## src/rtl/calc_cmd_seq_if.sv

```systemverilog
// Byte-stream, result-stream and arithmetic-unit signals of calc_cmd_seq.
// The sequencer takes the slave side. The stream source, the result sink and the arithmetic unit take the master side.
interface calc_cmd_seq_if;
  logic [7:0]  in_data;
  logic        in_valid;
  logic        in_ready;
  logic [7:0]  out_data;
  logic        out_valid;
  logic        out_ready;
  logic [2:0]  operation;
  logic [63:0] opa;
  logic [63:0] opb;
  logic [63:0] calc_res;
  logic        busy;
  logic        err;
  logic        dz;

  modport slave (
    input  in_data, in_valid, out_ready, calc_res,
    output in_ready, out_data, out_valid, operation, opa, opb, busy, err, dz
  );

  modport master (
    output in_data, in_valid, out_ready, calc_res,
    input  in_ready, out_data, out_valid, operation, opa, opb, busy, err, dz
  );
endinterface

```

## src/rtl/calc_cmd_seq.sv

```systemverilog
// Command/operand byte assembler and result serializer for the 64-bit arithmetic unit.
// It feeds the unit registered operands, waits CALC_LAT cycles, then streams the result out as 8 bytes.
module calc_cmd_seq #(
  parameter int unsigned CALC_LAT  = 2,
  parameter bit          LSB_FIRST = 1'b1
) (
  input logic           clk,
  input logic           rst,
  calc_cmd_seq_if.slave bus
);

  typedef enum logic [2:0] {IDLE, LOAD_A, LOAD_B, EXEC, SEND} state_t;

  localparam logic [3:0] LAT_LAST = 4'(CALC_LAT - 1);

  state_t      state_q;
  logic [2:0]  op_q;
  logic [63:0] opa_q, opb_q, res_q;
  logic [2:0]  byte_cnt_q;
  logic [3:0]  lat_cnt_q;
  logic        in_ready_q, out_valid_q, busy_q, err_q, dz_q;
  logic [7:0]  out_data_q;

  logic        in_xfer, out_xfer, cmd_legal, last_byte, div_zero;
  logic [63:0] opa_d, opb_d;

  // Bit offset of stream byte idx inside a 64-bit word for the configured byte order.
  function automatic logic [5:0] lane(input logic [2:0] idx);
    return LSB_FIRST ? {idx, 3'b000} : {~idx, 3'b000};
  endfunction

  function automatic logic [63:0] put_byte(input logic [63:0] word, input logic [2:0] idx,
                                           input logic [7:0] b);
    logic [63:0] w;
    w = word;
    w[lane(idx) +: 8] = b;
    return w;
  endfunction

  function automatic logic [7:0] get_byte(input logic [63:0] word, input logic [2:0] idx);
    return word[lane(idx) +: 8];
  endfunction

  assign in_xfer   = bus.in_valid && in_ready_q;
  assign out_xfer  = out_valid_q && bus.out_ready;
  assign cmd_legal = (bus.in_data[7:3] == 5'd0) && (bus.in_data[2:0] <= 3'd4);
  assign last_byte = (byte_cnt_q == 3'd7);
  assign opa_d     = put_byte(opa_q, byte_cnt_q, bus.in_data);
  assign opb_d     = put_byte(opb_q, byte_cnt_q, bus.in_data);
  // The zero test looks at opb including the byte that arrives in this cycle.
  assign div_zero  = ((op_q == 3'd3) || (op_q == 3'd4)) && (opb_d == 64'd0);

  // NOTE: all state and registered outputs use non-blocking assignments in this one clocked block.
  // Every read then sees the value from before the edge, and the reset branch clears everything asynchronously.
  always_ff @(posedge clk or posedge rst) begin
    if (rst) begin
      state_q     <= IDLE;
      op_q        <= 3'd0;
      opa_q       <= 64'd0;
      opb_q       <= 64'd0;
      res_q       <= 64'd0;
      byte_cnt_q  <= 3'd0;
      lat_cnt_q   <= 4'd0;
      in_ready_q  <= 1'b0;
      out_valid_q <= 1'b0;
      out_data_q  <= 8'd0;
      busy_q      <= 1'b0;
      err_q       <= 1'b0;
      dz_q        <= 1'b0;
    end else begin
      err_q <= 1'b0;
      case (state_q)
        IDLE: begin
          in_ready_q <= 1'b1;
          if (in_xfer) begin
            if (cmd_legal) begin
              op_q       <= bus.in_data[2:0];
              dz_q       <= 1'b0;
              byte_cnt_q <= 3'd0;
              busy_q     <= 1'b1;
              state_q    <= LOAD_A;
            end else begin
              err_q <= 1'b1;
            end
          end
        end
        LOAD_A: begin
          if (in_xfer) begin
            opa_q      <= opa_d;
            byte_cnt_q <= byte_cnt_q + 3'd1;
            if (last_byte) state_q <= LOAD_B;
          end
        end
        LOAD_B: begin
          if (in_xfer) begin
            opb_q      <= opb_d;
            byte_cnt_q <= byte_cnt_q + 3'd1;
            if (last_byte) begin
              in_ready_q <= 1'b0;
              if (div_zero) begin
                // A division by zero skips the arithmetic unit and returns all ones.
                res_q       <= '1;
                dz_q        <= 1'b1;
                out_data_q  <= 8'hFF;
                out_valid_q <= 1'b1;
                state_q     <= SEND;
              end else begin
                state_q <= EXEC;
              end
            end
          end
        end
        EXEC: begin
          if (lat_cnt_q == LAT_LAST) begin
            res_q       <= bus.calc_res;
            out_data_q  <= get_byte(bus.calc_res, 3'd0);
            out_valid_q <= 1'b1;
            lat_cnt_q   <= 4'd0;
            state_q     <= SEND;
          end else begin
            lat_cnt_q <= lat_cnt_q + 4'd1;
          end
        end
        SEND: begin
          if (out_xfer) begin
            byte_cnt_q <= byte_cnt_q + 3'd1;
            if (last_byte) begin
              out_valid_q <= 1'b0;
              busy_q      <= 1'b0;
              in_ready_q  <= 1'b1;
              state_q     <= IDLE;
            end else begin
              out_data_q <= get_byte(res_q, byte_cnt_q + 3'd1);
            end
          end
        end
        default: state_q <= IDLE;
      endcase
    end
  end

  assign bus.in_ready  = in_ready_q;
  assign bus.out_valid = out_valid_q;
  assign bus.out_data  = out_data_q;
  assign bus.operation = op_q;
  assign bus.opa       = opa_q;
  assign bus.opb       = opb_q;
  assign bus.busy      = busy_q;
  assign bus.err       = err_q;
  assign bus.dz        = dz_q;

endmodule

```

## src/flat_wrapper.sv

```systemverilog
// flat-port wrapper written by rule: the top's interface ports become plain ports
module calc_cmd_seq_flat 
#(
  parameter int unsigned CALC_LAT  = 2,
  parameter bit          LSB_FIRST = 1'b1
)
  (clk, rst, bus_in_data, bus_in_valid, bus_out_ready, bus_calc_res, bus_in_ready, bus_out_data, bus_out_valid, bus_operation, bus_opa, bus_opb, bus_busy, bus_err, bus_dz);
  calc_cmd_seq_if bus_i ();
  input logic clk;
  input logic rst;
  input wire logic [$bits(bus_i.in_data)-1:0] bus_in_data;
  input wire logic [$bits(bus_i.in_valid)-1:0] bus_in_valid;
  input wire logic [$bits(bus_i.out_ready)-1:0] bus_out_ready;
  input wire logic [$bits(bus_i.calc_res)-1:0] bus_calc_res;
  output wire logic [$bits(bus_i.in_ready)-1:0] bus_in_ready;
  output wire logic [$bits(bus_i.out_data)-1:0] bus_out_data;
  output wire logic [$bits(bus_i.out_valid)-1:0] bus_out_valid;
  output wire logic [$bits(bus_i.operation)-1:0] bus_operation;
  output wire logic [$bits(bus_i.opa)-1:0] bus_opa;
  output wire logic [$bits(bus_i.opb)-1:0] bus_opb;
  output wire logic [$bits(bus_i.busy)-1:0] bus_busy;
  output wire logic [$bits(bus_i.err)-1:0] bus_err;
  output wire logic [$bits(bus_i.dz)-1:0] bus_dz;
  assign bus_i.in_data = bus_in_data;
  assign bus_i.in_valid = bus_in_valid;
  assign bus_i.out_ready = bus_out_ready;
  assign bus_i.calc_res = bus_calc_res;
  assign bus_in_ready = bus_i.in_ready;
  assign bus_out_data = bus_i.out_data;
  assign bus_out_valid = bus_i.out_valid;
  assign bus_operation = bus_i.operation;
  assign bus_opa = bus_i.opa;
  assign bus_opb = bus_i.opb;
  assign bus_busy = bus_i.busy;
  assign bus_err = bus_i.err;
  assign bus_dz = bus_i.dz;
  calc_cmd_seq #(.CALC_LAT(CALC_LAT), .LSB_FIRST(LSB_FIRST)) u_core (.clk(clk), .rst(rst), .bus(bus_i));
endmodule
```

## config.mk

```make
export PLATFORM = asap7
export DESIGN_NAME = calc_cmd_seq_flat
export DESIGN_NICKNAME = d
export VERILOG_FILES = /design/src/rtl/calc_cmd_seq_if.sv /design/src/rtl/calc_cmd_seq.sv /design/src/flat_wrapper.sv
export SDC_FILE = /design/constraint.sdc
export NUM_CORES = 1
export LEC_CHECK = 0
export BUFFER_PORTS_ARGS = -buffer_cell BUFx2_ASAP7_75t_R
export CAP_MARGIN = 30
export CORE_UTILIZATION = 58
export CORNER = TC
export DETAILED_ROUTE_END_ITERATION = 8
export GPL_ROUTABILITY_DRIVEN = 0
export PLACE_DENSITY = 0.83
export SKIP_LAST_GASP = 1
export SYNTH_ARGS = -nofsm -noshare
export SYNTH_HDL_FRONTEND = slang
export SYNTH_SLANG_ARGS = --single-unit
```

## constraint.sdc

```tcl
# times in ps, capacitances in fF
create_clock -name clk -period 950 [get_ports clk]
set_clock_uncertainty 15 [all_clocks]
set_input_delay 190 -clock clk [delete_from_list [all_inputs] [get_ports clk]]
set_output_delay 190 -clock clk [all_outputs]
set_load 10 [all_outputs]
```

## asap7_excerpts/config.mk

```make
# Some lines of asap7/config.mk
# A value set with ?= is a default, which the design's own settings replace.
export DONT_USE_CELLS          = *x1p*_ASAP7* *xp*_ASAP7*
export DONT_USE_CELLS          += SDF* ICG*
export IO_PLACER_H             ?= M4
export IO_PLACER_V             ?= M5
export MIN_ROUTING_LAYER       ?= M2
export MIN_CLK_ROUTING_LAYER   ?= M4
export MAX_ROUTING_LAYER       ?= M7
```

## asap7_excerpts/tech.lef

```lef
# Some lines of asap7/lef/asap7_tech_1x_201209.lef
LAYER M2
  TYPE ROUTING ;
  DIRECTION HORIZONTAL ;
  WIDTH 0.018 ;
  PITCH 0.045 0.036 ;
END M2
LAYER M3
  TYPE ROUTING ;
  DIRECTION VERTICAL ;
  PITCH 0.036 ;
  WIDTH 0.018 ;
END M3
LAYER M4
  TYPE ROUTING ;
  DIRECTION HORIZONTAL ;
  PITCH 0.048 ;
  WIDTH 0.024 ;
END M4
LAYER M5
  TYPE ROUTING ;
  DIRECTION VERTICAL ;
  PITCH 0.048 ;
  WIDTH 0.024 ;
END M5
LAYER M6
  TYPE ROUTING ;
  DIRECTION HORIZONTAL ;
  PITCH 0.064 ;
  WIDTH 0.032 ;
END M6
LAYER M7
  TYPE ROUTING ;
  DIRECTION VERTICAL ;
  PITCH 0.064 ;
  WIDTH 0.032 ;
  TYPE ROUTING ;
  DIRECTION VERTICAL ;
END M7
# Some lines of asap7/lef/asap7sc7p5t_28_R_1x_220121a.lef
SITE asap7sc7p5t
  CLASS CORE ;
  SIZE 0.054 BY 0.270 ;
END asap7sc7p5t
```

## asap7_excerpts/setRC.tcl

```tcl
# Some lines of asap7/setRC.tcl
# kohm/um and fF/um, for estimates until the routed wires are extracted.
set_layer_rc -layer M2 -resistance 4.62311E-02 -capacitance 1.84542E-01
set_layer_rc -layer M3 -resistance 3.63251E-02 -capacitance 1.53955E-01
set_layer_rc -layer M4 -resistance 2.03083E-02 -capacitance 1.89434E-01
set_layer_rc -layer M5 -resistance 1.93005E-02 -capacitance 1.71593E-01
set_layer_rc -layer M6 -resistance 1.18619E-02 -capacitance 1.76146E-01
set_layer_rc -layer M7 -resistance 1.25311E-02 -capacitance 1.47030E-01
set_wire_rc -signal -resistance 3.23151E-02 -capacitance 1.73323E-01
set_wire_rc -clock -resistance 5.13971E-02 -capacitance 1.44549E-01
```

## asap7_excerpts/cells.lib

```liberty
/* Parts of the Liberty data used for synthesis and timing (excerpt, values as in the source).
   Cells: for some kinds of gate, the type with the most instances after synthesis (run 1). Some
   cells of the worst setup path after synthesis (run 1) are included. Some of that path's arcs have
   their delay table, with only the index points near the path's slews and loads. Where several
   tables fit an arc's edges, the slowest sets its delay; tables that set no delay on this path are
   left out. Further tables are examples, with their first few index points only. Units and nominal
   conditions, the same in each file, are given once. Other cells, attributes and tables are
   omitted. */
/* asap7/lib/NLDM/asap7sc7p5t_AO_RVT_TT_nldm_211120.lib.gz */
library (asap7sc7p5t_AO_RVT_TT_nldm_211120) {
  delay_model : table_lookup;
  capacitive_load_unit (1,ff);
  leakage_power_unit : "1pW";
  time_unit : "1ps";
  voltage_unit : "1V";
  nom_temperature : 25;
  nom_voltage : 0.7;
  operating_conditions (PVT_0P7V_25C) {
    process : 1;
    temperature : 25;
    voltage : 0.7;
  }
  lu_table_template (delay_template_7x7_x1) {
    variable_1 : input_net_transition;
    variable_2 : total_output_net_capacitance;
  }
  cell (AO21x1_ASAP7_75t_R) {
    area : 0.08748;
    leakage_power () {
      value : 121.333;
    }
    pin (Y) {
      direction : output;
      function : "(A1 * A2) + (B)";
    }
    pin (A1) {
      direction : input;
      capacitance : 0.556025;
    }
    pin (A2) {
      direction : input;
      capacitance : 0.57002;
    }
    pin (B) {
      direction : input;
      capacitance : 0.570737;
    }
  }
  cell (AOI21x1_ASAP7_75t_R) {
    area : 0.11664;
    pin (Y) {
      direction : output;
      function : "(!A1 * !B) + (!A2 * !B)";
      timing () {
        related_pin : "A2";
        timing_sense : negative_unate;
        timing_type : combinational;
        cell_rise (delay_template_7x7_x1) {
          index_1 ("10, 20, 40");
          index_2 ("0.36, 0.72");
          values ( \
            "10.205, 11.6247", \
            "12.4691, 14.1163", \
            "15.6743, 17.6764" \
          );
        }
      }
    }
    pin (A1) {
      direction : input;
      capacitance : 1.11252;
    }
    pin (A2) {
      direction : input;
      capacitance : 0.963289;
    }
    pin (B) {
      direction : input;
      capacitance : 1.13437;
    }
  }
}
/* asap7/lib/NLDM/asap7sc7p5t_INVBUF_RVT_TT_nldm_220122.lib.gz */
library (asap7sc7p5t_INVBUF_RVT_TT_nldm_211120) {
  lu_table_template (delay_template_7x7_x1) {
    variable_1 : input_net_transition;
    variable_2 : total_output_net_capacitance;
  }
  cell (BUFx12f_ASAP7_75t_R) {
    area : 0.26244;
    pin (Y) {
      direction : output;
      function : "A";
      timing () {
        related_pin : "A";
        timing_sense : positive_unate;
        timing_type : combinational;
        cell_fall (delay_template_7x7_x1) {
          index_1 ("20, 40");
          index_2 ("5.76, 11.52");
          values ( \
            "21.6225, 23.9807", \
            "27.5888, 30.0249" \
          );
        }
      }
    }
    pin (A) {
      direction : input;
      capacitance : 2.34288;
    }
  }
  cell (BUFx6f_ASAP7_75t_R) {
    area : 0.1458;
    pin (Y) {
      direction : output;
      function : "A";
      timing () {
        related_pin : "A";
        timing_sense : positive_unate;
        timing_type : combinational;
        cell_fall (delay_template_7x7_x1) {
          index_1 ("10, 20, 40");
          index_2 ("5.76, 11.52, 23.04, 46.08");
          values ( \
            "19.9362, 23.7036, 30.4251, 43.2495", \
            "23.4789, 27.2467, 33.9522, 46.7578", \
            "29.6023, 33.501, 40.2615, 53.0502" \
          );
        }
      }
    }
    pin (A) {
      direction : input;
      capacitance : 1.20287;
    }
  }
  cell (INVx1_ASAP7_75t_R) {
    area : 0.04374;
    leakage_power () {
      value : 51.1588;
    }
    pin (Y) {
      direction : output;
      function : "!A";
      timing () {
        related_pin : "A";
        timing_sense : negative_unate;
        timing_type : combinational;
        cell_rise (delay_template_7x7_x1) {
          index_1 ("10, 20, 40");
          index_2 ("0.72, 1.44, 2.88");
          values ( \
            "8.69936, 11.6159, 17.3129", \
            "11.5932, 15.2686, 21.1646", \
            "15.6899, 20.6986, 28.2361" \
          );
        }
      }
    }
    pin (A) {
      direction : input;
      capacitance : 0.619928;
    }
  }
}
/* asap7/lib/NLDM/asap7sc7p5t_OA_RVT_TT_nldm_211120.lib.gz */
library (asap7sc7p5t_OA_RVT_TT_nldm_211120) {
  lu_table_template (delay_template_7x7_x1) {
    variable_1 : input_net_transition;
    variable_2 : total_output_net_capacitance;
  }
  cell (OA222x2_ASAP7_75t_R) {
    area : 0.17496;
    pin (Y) {
      direction : output;
      function : "(A1 * B1 * C1) + (A1 * B1 * C2) + (A1 * B2 * C1) + (A1 * B2 * C2) + (A2 * B1 * C1) + (A2 * B1 * C2) + (A2 * B2 * C1) + (A2 * B2 * C2)";
      timing () {
        related_pin : "B2";
        timing_sense : positive_unate;
        timing_type : combinational;
        when : "(!A1 * A2 * !B1 * !C1 * C2)";
        cell_rise (delay_template_7x7_x1) {
          index_1 ("10, 20");
          index_2 ("1.44, 2.88");
          values ( \
            "35.2228, 39.6749", \
            "37.705, 42.1708" \
          );
        }
      }
    }
    pin (A1) {
      direction : input;
      capacitance : 0.589071;
    }
    pin (A2) {
      direction : input;
      capacitance : 0.54543;
    }
    pin (B1) {
      direction : input;
      capacitance : 0.544597;
    }
    pin (B2) {
      direction : input;
      capacitance : 0.498912;
    }
    pin (C1) {
      direction : input;
      capacitance : 0.548482;
    }
    pin (C2) {
      direction : input;
      capacitance : 0.515187;
    }
  }
}
/* asap7/lib/NLDM/asap7sc7p5t_SEQ_RVT_TT_nldm_220123.lib */
library (asap7sc7p5t_SEQ_RVT_TT_nldm_220123) {
  power_lut_template (passive_power_template_7x1) {
    variable_1 : input_transition_time;
  }
  cell (DFFASRHQNx1_ASAP7_75t_R) {
    area : 0.37908;
    leakage_power () {
      value : 288.555;
    }
    pin (QN) {
      direction : output;
      function : "IQN";
    }
    pin (CLK) {
      direction : input;
      capacitance : 0.462899;
      internal_power () {
        when : "(!D * !RESETN * !SETN * !QN)";
        rise_power (passive_power_template_7x1) {
          index_1 ("5, 10, 20");
          values ( \
            "0.267014, 0.264108, 0.259228" \
          );
        }
      }
    }
    pin (D) {
      direction : input;
      capacitance : 0.561679;
    }
    pin (RESETN) {
      direction : input;
      capacitance : 0.73979;
    }
    pin (SETN) {
      direction : input;
      capacitance : 1.07945;
    }
    ff (IQN,IQNN) {
      clear : "!SETN";
      clocked_on : "CLK";
      next_state : "!D";
      preset : "!RESETN";
    }
  }
}
/* asap7/lib/NLDM/asap7sc7p5t_SIMPLE_RVT_TT_nldm_211120.lib.gz */
library (asap7sc7p5t_SIMPLE_RVT_TT_nldm_211120) {
  lu_table_template (delay_template_7x7_x1) {
    variable_1 : input_net_transition;
    variable_2 : total_output_net_capacitance;
  }
  cell (AND3x1_ASAP7_75t_R) {
    area : 0.08748;
    pin (Y) {
      direction : output;
      function : "(A * B * C)";
      timing () {
        related_pin : "B";
        timing_sense : positive_unate;
        timing_type : combinational;
        cell_rise (delay_template_7x7_x1) {
          index_1 ("20, 40");
          index_2 ("0.72, 1.44");
          values ( \
            "26.3619, 30.0796", \
            "30.2558, 34.1009" \
          );
        }
      }
    }
    pin (A) {
      direction : input;
      capacitance : 0.589755;
    }
    pin (B) {
      direction : input;
      capacitance : 0.553015;
    }
    pin (C) {
      direction : input;
      capacitance : 0.55229;
    }
  }
  cell (AND4x1_ASAP7_75t_R) {
    area : 0.10206;
    pin (Y) {
      direction : output;
      function : "(A * B * C * D)";
      timing () {
        related_pin : "B";
        timing_sense : positive_unate;
        timing_type : combinational;
        cell_rise (delay_template_7x7_x1) {
          index_1 ("10, 20");
          index_2 ("0.72, 1.44, 2.88");
          values ( \
            "29.0644, 33.2194, 40.2012", \
            "31.2459, 35.3909, 42.3627" \
          );
        }
      }
    }
    pin (A) {
      direction : input;
      capacitance : 0.59462;
    }
    pin (B) {
      direction : input;
      capacitance : 0.552521;
    }
    pin (C) {
      direction : input;
      capacitance : 0.549304;
    }
    pin (D) {
      direction : input;
      capacitance : 0.567779;
    }
  }
}
```

# Cells and area after synthesis (run 1), for the excerpt's cell types
# synth_cell_usage
lib_cell	n	area_um2
DFFASRHQNx1	218	82.639
INVx1	197	8.617
AO21x1	148	12.947
AOI21x1	73	8.515
AND3x1	65	5.686
AND4x1	16	1.633
BUFx12f	5	1.312
BUFx6f	4	0.583
OA222x2	2	0.350
types not in the excerpt (31)	507	48.406
total	1235	170.688

# Worst setup path after synthesis (run 1), arc by arc
# Ideal clock, no wire load.
# synth_launch
path_type	input to register
input_arrival_ps	190.0
# synth_path_arcs
lib_cell	arc	edge_in_out	input_transition_ps	fanout	load_fF	cell_delay_ps	t_out_ps
BUFx2	A->Y	fall->fall	0.0	9	5.21	24.1	214.1
INVx1	A->Y	fall->rise	21.8	5	2.77	21.4	235.4
AND3x1	B->Y	rise->rise	28.7	1	0.50	26.9	262.3
OA222x2	B2->Y	rise->rise	11.3	1	0.47	32.5	294.8
AND5x1	D->Y	rise->rise	11.4	1	0.55	40.2	335.1
AND4x1	B->Y	rise->rise	15.3	1	0.93	31.5	366.5
AND5x2	E->Y	rise->rise	16.5	5	3.58	47.1	413.6
OAI21x1	A2->Y	rise->fall	25.8	3	2.27	17.1	430.7
BUFx6f	A->Y	fall->fall	23.3	10	15.13	30.4	461.1
BUFx12f	A->Y	fall->fall	22.0	10	9.62	23.8	484.9
AOI21x1	A2->Y	fall->rise	11.2	1	0.56	11.3	496.2
# synth_capture
t_arrival_ps	496.2
t_required_ps	908.8
setup_slack_ps	412.5

==> results of run 1 <==
-- final timing paths --
path,slack (ps),startpoint,end
max in group asynchronous,562,rst,u_core.bus.opa[59]$_DFFE_PP0P_
max reg2reg,226,u_core.byte_cnt_q[0]$_DFFE_PP0P_,u_core.res_q[10]$_DFFE_PP0P_
min reg2reg,42,u_core.res_q[53]$_DFFE_PP0P_,u_core.res_q[53]$_DFFE_PP0P_
max,226,u_core.byte_cnt_q[0]$_DFFE_PP0P_,u_core.res_q[10]$_DFFE_PP0P_
min in group asynchronous,93,rst,u_core.res_q[21]$_DFFE_PP0P_
min,42,u_core.res_q[53]$_DFFE_PP0P_,u_core.res_q[53]$_DFFE_PP0P_
-- power groups by stage --
stage	Clock (mW)	Combinational (mW)	Sequential [mW]
after floorplan	0	0.871	0.489
after global placement	0	0.980	0.499
after detailed placement	0	0.990	0.501
after CTS	0.230	0.992	0.495
after global routing	0.239	1.03	0.502
final	0.229	0.994	0.496
-- synth_stat cells, drive strengths merged (2+ instances only) --
cell type	number	area, um^2
AOI21	73	8.51
AOI22	4	0.583
INV	198	8.69
OR3	38	3.34
OA211	45	5.25
AOI221	3	0.612
NAND2	73	6.39
OR2	30	2.62
BUF	79	7.07
OAI21	6	0.700
AO21	148	12.9
AO32	2	0.233
AND2	53	4.87
XOR2	2	0.321
OA222	2	0.350
DFFASRHQN	218	82.6
OA31	2	0.437
OR4	7	0.714
OA21	65	6.63
NOR2	87	7.73
AND5	10	1.34
AND4	16	1.63
AND3	66	5.79
-- metrics by stage --
step | util, % | instance area, um^2 | setup WS [ps] | power (mW) | hold WS [ps]
global placement | 66.5 | 194 | 257 | 1.48 | 42.2
floorplan | - | 180 | 146 | 1.36 | 41.0
CTS | 68.8 | 200 | 257 | 1.72 | 42.5
finish | 69.0 | 201 | 226 | 1.72 | 42.2
detailed placement | 66.5 | 194 | 254 | 1.49 | 42.8
global route | 69.0 | 201 | 209 | 1.77 | 44.1
-- layer usage --
metal | track usage (%) | share of wire (%)
M2 | 29.7 | 30
M3 | 27.1 | 50
M4 | 3.65 | 16
M5 | 3.15 | 3.7
M6 | 0 | 0.025
M7 | 0 | 0
-- sequential cells by signal, indices dropped and copies added, names as in the netlist --
| signal | count |
|---|---|
| u_core.bus.err | 1 |
| u_core.bus.in_ready | 1 |
| u_core.bus.opa | 64 |
| u_core.bus.dz | 1 |
| u_core.lat_cnt_q | 4 |
| u_core.bus.operation | 3 |
| u_core.bus.out_data | 8 |
| u_core.res_q | 64 |
| u_core.bus.opb | 64 |
| u_core.bus.out_valid | 1 |
| u_core.state_q | 3 |
| u_core.bus.busy | 1 |
| u_core.byte_cnt_q | 3 |
-- cells by family (layout without fill, tap and decap cells) --
logic type | count (synthesis) | in the layout | synth area share (%)
compound gates | 354 | 354 | 21.6
xor+xnor | 3 | 3 | 0.282
fa+ha+maj | 1 | 1 | 0.0769
buf+inv | 277 | 470 | 9.23
flops | 218 | 218 | 48.4
other cells | 1 | 218 | 0.0256
simple gates | 381 | 381 | 20.3
-- layout make-up --
| class | count | area [um^2] | area share (%) |
|---|---|---|---|
| inverters | 198 | 8.73 | 4.35 |
| repair buffers | 227 | 17.2 | 8.58 |
| well taps | 126 | 3.67 | 1.83 |
| tie cells | 218 | 9.54 | 4.75 |
| clock inverters | 5 | 0.379 | 0.189 |
| multi-input cells | 739 | 72.2 | 36.0 |
| clock buffers | 40 | 6.46 | 3.21 |
| flip-flops and latches | 218 | 82.6 | 41.1 |
==> reports/qor.txt, run 1 <==
Outcome: finished clean
Asr flop ratio synth: 100%
CP bufs+invs: 3
Post-synthesis sequential area ratio: 48.4%
Crit path depth: 10
CTS Sinks: 218
Post-Syn Area per Cell: 0.138 um^2
Sw Ratio: 48.3%
I/O pin count: 220
Largest net degree at the start of global routing: 154
M4 WL: 624 um
Cells on worst reg2reg path: 10
Most common cell after layout, fill and taps aside: BUFx2
Yosys warns: 1
Design internal power: 0.890 mW
Final setup TNS: 0 ps
Die area: 367 um^2
NetSw: 0.830 mW
Critical path's largest stage delay: 100 ps
Post-synthesis cell type count: 40
Clock tree buffer depth: 3
Largest delay contributor family on the critical path: buffers and inverters
Synth-to-layout area growth: 17.7%
Clk pwr share: 13.3%
Final Routed Wirelength: 3.98 mm
Hold path depth: 1
CTS resizes: 0
Clock Latency Late Sink: 101 ps
Maxcap violations: 0
Kind of critical path: reg2reg
Post-DRT Antenna Nets: 0
Setup violators final: 0
Reg clk slew, reported paths: 17 ps
Sequential share of power: 28.9%
Fillcell total: 1560
Global-route wire length before repair: 6.14 mm
PD cells: 8560 nW/um^2
Top FF cell, synth: DFFASRHQNx1
Seq cells post-synth: 218
Final hold viol count: 0
Comb power frac: 57.8%
Slowest CP cell: AND3x1
H-tree levels: 1
Post-DP HPWL: 2.90 mm
Root Driver: BUFx4
Die H: 19.2 um
Post-Syn Area: 171 um^2
Vias in the first global route: 11600
Leak: 142 nW
Most frequent cells in the layout: BUFx2, DFFASRHQNx1, TIEHIx1
Via/cell ratio: 7.23
Total gr overflow: 0
Share of cells above drive strength 1: 29.4%
DR pass1 iterations: 4
CTS Buf Count: 26
Worst Max-Slew Pin Slew: 251 ps
Critical Path AT: 787 ps
Slew HR: 21.7%
Total GRT Usage: 13.0%
Mapped Cells: 1235
Maximum VDD drop: 3.98 mV
Critical Path End Type: flip-flop
IO Port Bufs: 219
Routed via count: 12800
DIE WIDTH: 19.2 um
Fin crit share: 76.3%
# DRC: 0
Routed wl M3: 2.00 mm
Top cell by count, worst path: BUFx6f
WP data required: 1012 ps
Final min period: 724 ps
Post-layout instance count excluding filler cells: 1771
CTS tree: done
Initial Utilization: 58.6%
FMAX: 1380 MHz
DRT M2 WL: 1.20 mm
Placed Cells incl. Taps: 1725
Final nets: 1704
Fin. max-slew vios: 0
Drt initial violations: 499
Worst-path cell chain: BUFx6f -> INVx1 -> AND3x1 -> OA21x2 -> OA211x2 -> AND4x1 -> AND5x2 -> OAI21x1 -> BUFx6f -> AOI21x1
Row count: 63
Worst-path fanout max: 94
# diodes: 0
Hold WC Path Type: reg2reg
# hold bufs at CTS: 0
Crit path launch type: flip-flop
RSZ-0062 raised after global routing: false
Core ar.: 291 um^2
Post-CTS Setup Bufs: 0
Wire per inst: 2.25 um
No activity file was read; power rests on OpenSTA's default activity.
==> inputs of run 2 (changes only) <==
ABC_AREA = 1   (was default)
CORE_UTILIZATION = 59   (was 58)
clock period = 727 ps   (was 950 ps; I/O delays follow)
==> run 2 against run 1 <==
Sequential share of layout area shrank 4.6 points. Clock power grew 36%. Maximum frequency grew 24%. Sequential power rose by 42%. Largest power group unchanged.
==> reports/qor.txt, run 2 <==
Fin. max-slew vios: 0 (unchanged)
H-tree levels: 1 (unchanged)
Critical path's largest stage delay: 99 ps (was 100 ps)
Die area: 412 um^2 (was 367 um^2)
Post-Syn Area: 198 um^2 (was 171 um^2)
Row count: 67 (was 63)
Largest net degree at the start of global routing: 154 (unchanged)
Simple-gate share of the synthesized area: 22.4% (was 20.3%)
Initial Utilization: 59.8% (was 58.6%)
Global-route wire length before repair: 6.97 mm (was 6.14 mm)
Sequential cell area: 82.6 um^2 (unchanged)
Post-CTS Setup Bufs: 0 (unchanged)
Final setup TNS: 0 ps (unchanged)
Slew HR: 24.6% (was 21.7%)
Compound-Gate Fraction of Synth Area: 24.3% (was 21.6%)
Crit path launch type: flip-flop (unchanged)
IO Port Bufs: 219 (unchanged)
CTS tree: done (unchanged)
Final nets: 1948 (was 1704)
Reg clk slew, reported paths: 16 ps (was 17 ps)
DR pass1 iterations: 4 (unchanged)
Largest family of logic cells by synthesized area: compound AO/OA/AOI/OAI gates (unchanged)
Root Driver: BUFx4 (unchanged)
Critical Path End Type: flip-flop (unchanged)
Drt initial violations: 401 (was 499)
Vias in the first global route: 13100 (was 11600)
Worst-path cell chain: NAND2x1 -> BUFx3 -> NOR2x1 -> NAND2x1 -> NAND2x1 -> NAND2x1 -> NOR2x1 -> NAND2x1 -> NOR2x1 -> NAND2x1 -> OAI21x1 -> NAND3x2 -> BUFx6f -> AOI21x1 (was BUFx6f -> INVx1 -> AND3x1 -> OA21x2 -> OA211x2 -> AND4x1 -> AND5x2 -> OAI21x1 -> BUFx6f -> AOI21x1)
Core ar.: 330 um^2 (was 291 um^2)
Routed via count: 14700 (was 12800)
Share of cells above drive strength 1: 18.4% (was 29.4%)
Clock tree buffer depth: 3 (unchanged)
Multi-input combinational cell area: 93.0 um^2 (was 72.2 um^2)
Setup violators final: 0 (unchanged)
Count leader, synth: INVx1 (was DFFASRHQNx1)
Post-DRT Antenna Nets: 0 (unchanged)
Synth cell count leaders: INVx1, DFFASRHQNx1, NOR2x1 (was DFFASRHQNx1, INVx1, AO21x1)
Kind of critical path: reg2reg (unchanged)
PD cells: 11500 nW/um^2 (was 8560 nW/um^2)
DIE WIDTH: 20.3 um (was 19.2 um)
I/O pin count: 220 (unchanged)
Most frequent cells in the layout: INVx1, BUFx2, DFFASRHQNx1, TIEHIx1, NOR2x1 (was BUFx2, DFFASRHQNx1, TIEHIx1)
M2 GRT Util: 33.2% (was 29.7%)
CP bufs+invs: 2 (was 3)
Post-DP HPWL: 3.28 mm (was 2.90 mm)
Final Routed Wirelength: 4.49 mm (was 3.98 mm)
# DRC: 0 (unchanged)
Post-Syn Area per Cell: 0.131 um^2 (was 0.138 um^2)
Most common cell after layout, fill and taps aside: INVx1 (was BUFx2)
Mapped Cells: 1505 (was 1235)
M4 Use GR: 3.86% (was 3.65%)
Critical Path AT: 664 ps (was 787 ps)
Leak: 152 nW (was 142 nW)
Synth-to-layout area growth: 14.5% (was 17.7%)
Largest delay contributor family on the critical path: simple AND/OR/NAND/NOR gates (was buffers and inverters)
Fillcell total: 1716 (was 1560)
# hold bufs at CTS: 0 (unchanged)
Post-synthesis cell type count: 34 (was 40)
Top cell type's share of synthesized area: 41.8% (was 48.4%)
Hold WC Path Type: reg2reg (unchanged)
Worst-path fanout max: 26 (was 94)
Clock Latency Late Sink: 102 ps (was 101 ps)
Wire per inst: 2.22 um (was 2.25 um)
Adder-Cell Fraction of Synth Area: 0% (was 0.0769%)
RSZ-0062 raised after global routing: false (unchanged)
CTS Sinks: 218 (unchanged)
GR peak layer: M2 (unchanged)
M3 GRT Util: 24.9% (was 27.1%)
Fin crit share: 80.4% (was 76.3%)
Total gr overflow: 0 (unchanged)
# diodes: 0 (unchanged)
Final min period: 585 ps (was 724 ps)
Asr flop ratio synth: 100% (unchanged)
CTS resizes: 0 (unchanged)
Seq cells post-synth: 218 (unchanged)
Worst Max-Slew Pin Slew: 241 ps (was 251 ps)
Synth area leaders: DFFASRHQNx1, OAI21x1, NOR2x1 (was DFFASRHQNx1, AO21x1, INVx1)
Placed Cells incl. Taps: 1978 (was 1725)
Via/cell ratio: 7.24 (was 7.23)
Yosys warns: 1 (unchanged)
Total GRT Usage: 13.1% (was 13.0%)
Final core utilization: 68.5% (was 69.0%)
Post-layout instance count excluding filler cells: 2024 (was 1771)
Maxcap violations: 0 (unchanged)
FMAX: 1710 MHz (was 1380 MHz)
Tot Pwr: 2.61 mW (was 1.72 mW)
CTS Buf Count: 26 (unchanged)
WP data required: 806 ps (was 1012 ps)
Cell taking the most area after synthesis: DFFASRHQNx1 (unchanged)
Outcome: finished clean (unchanged)
Xor/xnor share of the synthesized area: 0.325% (was 0.282%)
Maximum VDD drop: 4.34 mV (was 3.98 mV)
Top FF cell, synth: DFFASRHQNx1 (unchanged)
Post-synthesis sequential area ratio: 41.8% (was 48.4%)
Slowest CP cell: DFFASRHQNx1 (was AND3x1)
Final hold viol count: 0 (unchanged)
Die H: 20.3 um (was 19.2 um)
Top cell by count, worst path: NAND2x1 (was BUFx6f)
==> run 2: where the power goes <==
group	switching (mW)	internal (mW)	total, mW
clock network	0.126	0.185	0.311
registers	0.133	0.569	0.703
logic	1.10	0.493	1.59
total	1.36	1.25	2.61
==> run 2: metrics by stage <==
step                cell area (um^2)  worst slack (ps)  hold WS (ps)
floorplan                        207               258          40.2
global placement                 219               142          42.0
detailed placement               219               135          42.5
CTS                              226               154          42.2
global route                     226               128          39.4
finish                           226               142          42.5
==> run 2: kinds of logic after synthesis <==
group,after synthesis
buffers and inverters,386
AO/OA/AOI/OAI,443
other,1
AND/OR/NAND/NOR,453
flip-flops,218
XOR/XNOR,4
==> run 2: layout make-up <==
class | count | share of cell area, %
Tap cell | 134 | 1.73
Clock inverter | 1 | 0.0322
Tie cell | 218 | 4.22
Timing Repair Buffer | 235 | 7.88
Inverter | 273 | 5.37
Multi-Input combinational cell | 900 | 41.1
Sequential cell | 218 | 36.5
Clock buffer | 45 | 3.15
==> run 2: path summary, 6_finish.rpt <==
check	start	cells past startpoint	slack, ps	end
worst max-delay path	u_core.byte_cnt_q[0]$_DFFE_PP0P_	14	142	u_core.res_q[36]$_DFFE_PP0P_
worst min-delay path	u_core.res_q[5]$_DFFE_PP0P_	1	42	u_core.res_q[5]$_DFFE_PP0P_
worst max register to register	u_core.byte_cnt_q[0]$_DFFE_PP0P_	14	142	u_core.res_q[36]$_DFFE_PP0P_
worst min register to register	u_core.res_q[5]$_DFFE_PP0P_	1	42	u_core.res_q[5]$_DFFE_PP0P_
max in group asynchronous	rst	3	493	u_core.bus.opb[60]$_DFFE_PP0P_
min in group asynchronous	rst	2	43	u_core.bus.opa[16]$_DFFE_PP0P_
==> run 2: routing by layer <==
layer,wire [um],vias to the layer above
M1,-,5355
M2,1530,7904
M3,2090,1265
M4,749,136
M5,128,0
M6,0,0
M7,0,-
==> inputs of run 3 (changes only) <==
clock period = 595 ps   (was 727 ps; I/O delays follow)
==> run 3 against run 2 <==
Setup slack worse by 140 ps. Core utilization is 0.19 points higher. Design area is 0.28% higher. Worst hold slack worse by 30 ps. Combinational power is 23% higher. Clock power is 12% higher. Power is 21% higher. Sequential share of layout area is 0.10 points lower. Cell count is 0.40% higher. Via count is 0.43% higher.
==> reports/qor.txt, run 3 (synthesized netlist as in run 2, its figures left out) <==
Row count: 67 (unchanged)
Core ar.: 330 um^2 (unchanged)
DR pass1 iterations: 4 (unchanged)
Fin. max-slew vios: 0 (unchanged)
Critical Path AT: 647 ps (was 664 ps)
Final hold viol count: 0 (unchanged)
Pre-CTS setup slack: 80.2 ps (was 135 ps)
Drt initial violations: 378 (was 401)
Root Driver: BUFx4 (unchanged)
Final setup TNS: 0 ps (unchanged)
M4 WL: 728 um (was 749 um)
Comb power frac: 61.8% (was 61.1%)
CTS tree: done (unchanged)
# DRC: 0 (unchanged)
Setup violators final: 0 (unchanged)
Reg clk slew, reported paths: 16 ps (about the same)
Post-DRT Antenna Nets: 0 (unchanged)
Largest net degree at the start of global routing: 99 (was 154)
H-tree levels: 1 (unchanged)
Clock tree buffer depth: 3 (unchanged)
CTS resizes: 0 (unchanged)
Routed via count: 14700 (about the same)
Most frequent cells in the layout: INVx1, BUFx2, DFFASRHQNx1, TIEHIx1, NOR2x1 (unchanged)
Share of cells above drive strength 1: 18.7% (was 18.4%)
Crit path launch type: flip-flop (unchanged)
Kind of critical path: reg2reg (unchanged)
CTS Sinks: 218 (unchanged)
Die area: 412 um^2 (unchanged)
Fin crit share: 99.2% (was 80.4%)
Most common cell after layout, fill and taps aside: INVx1 (unchanged)
Fillcell total: 1702 (was 1716)
Synth-to-layout area growth: 14.8% (was 14.5%)
Critical Path End Type: flip-flop (unchanged)
CTS Buf Count: 26 (unchanged)
Post-DP HPWL: 3.33 mm (was 3.28 mm)
# diodes: 0 (unchanged)
Final min period: 590 ps (was 585 ps)
Global-route wire length before repair: 7.03 mm (was 6.97 mm)
Multi-input combinational cell area: 93.0 um^2 (unchanged)
Slew HR: 15.2% (was 24.6%)
Tot Pwr: 3.16 mW (was 2.61 mW)
Maxcap violations: 0 (unchanged)
Routed wl M3: 2.17 mm (was 2.09 mm)
Clk pwr share: 11.0% (was 11.9%)
PD cells: 13900 nW/um^2 (was 11500 nW/um^2)
Total gr overflow: 0 (unchanged)
Vias in the first global route: 13300 (was 13100)
# hold bufs at CTS: 0 (unchanged)
Sequential share of power: 27.2% (was 27.0%)
Via/cell ratio: 7.25 (was 7.24)
Maximum VDD drop: 5.08 mV (was 4.34 mV)
WP data required: 652 ps (was 806 ps)
NetSw: 1.65 mW (was 1.36 mW)
IO Port Bufs: 219 (unchanged)
Final nets: 1961 (was 1948)
Leak: 153 nW (was 152 nW)
RSZ-0062 raised after global routing: false (unchanged)
Design internal power: 1.50 mW (was 1.25 mW)
Worst-path fanout max: 72 (was 26)
Worst setup margin: 4.61 ps (was 142 ps)
Initial Utilization: 59.8% (unchanged)
Hold WC Path Type: in2async (was reg2reg)
Final Routed Wirelength: 4.56 mm (was 4.49 mm)
Die H: 20.3 um (unchanged)
Sw Ratio: 52.4% (was 52.1%)
I/O pin count: 220 (unchanged)
Total GRT Usage: 13.2% (was 13.1%)
Worst Max-Slew Pin Slew: 271 ps (was 241 ps)
Highest metal used: M5 (unchanged)
DRT M2 WL: 1.52 mm (was 1.53 mm)
Outcome: finished clean (unchanged)
Clock Latency Late Sink: 100 ps (was 102 ps)
DIE WIDTH: 20.3 um (unchanged)
Post-CTS Setup Bufs: 0 (unchanged)
Wire per inst: 2.24 um (was 2.22 um)
Sequential cell area: 82.6 um^2 (unchanged)
FMAX: 1690 MHz (was 1710 MHz)
run 3: metal layers:
layer,vias to the layer above,GRT usage [%]
M1,5375,-
M2,7930,32.7
M3,1271,26.0
M4,147,3.32
M5,0,2.67
M6,0,0
M7,-,0
run 3: final timing paths:
path / from / to / slack (ps) / cells after the start
worst max-delay path: u_core.byte_cnt_q[2]$_DFFE_PP0P_ / u_core.res_q[61]$_DFFE_PP0P_ / 5 / 13
worst min-delay path: rst / u_core.bus.opa[24]$_DFFE_PP0P_ / 13 / 2
worst max register to register: u_core.byte_cnt_q[2]$_DFFE_PP0P_ / u_core.res_q[61]$_DFFE_PP0P_ / 5 / 13
worst min register to register: u_core.res_q[62]$_DFFE_PP0P_ / u_core.res_q[62]$_DFFE_PP0P_ / 43 / 1
max in group asynchronous: rst / u_core.bus.opb[1]$_DFFE_PP0P_ / 389 / 3
min in group clk: u_core.res_q[62]$_DFFE_PP0P_ / u_core.res_q[62]$_DFFE_PP0P_ / 43 / 1
run 3: area by class of cell:
type                            instances  area share, %
Timing Repair Buffer                  248           8.54
Tie cell                              218           4.20
Clock buffer                           40           2.71
Tap cell                              134           1.72
Inverter                              273           5.35
Sequential cell                       218           36.4
Multi-Input combinational cell        900           41.0
Clock inverter                          1         0.0514
run 3: stage by stage:
step / std cells / hold WS [ps] / utilization (%) / instance area [um^2]
2_1_floorplan: 1722 / 40.2 / - / 207
3_3_place_gp: 1990 / 42.3 / 66.7 / 220
3_5_place_dp: 1991 / 42.6 / 66.8 / 221
4_1_cts: 2032 / 26.9 / 68.7 / 227
5_1_grt: 2032 / 15.6 / 68.7 / 227
6_report: 2032 / 12.9 / 68.7 / 227
run 3: power by group through the flow:
stage                     Combinational [mW]  Clock, mW  Sequential [mW]
after floorplan                         1.70          0            0.837
after global placement                  1.92          0            0.861
after detailed placement                1.94          0            0.865
after CTS                               1.95      0.347            0.856
after global routing                    2.02      0.361            0.868
final                                   1.95      0.347            0.858
run 3: critical path: stages, from the launching register on:
cell and delay (ps):
DFFASRHQNx1 75, BUFx10 45, NAND2x2 91, OAI21x1 31, INVx1 18, NAND2x1 12, NOR2x1 14, NAND2x1 11
NOR2x1 12, NAND2x1 12, OAI21x1 35, NAND3x2 15, BUFx6f 47, AOI21x1 29
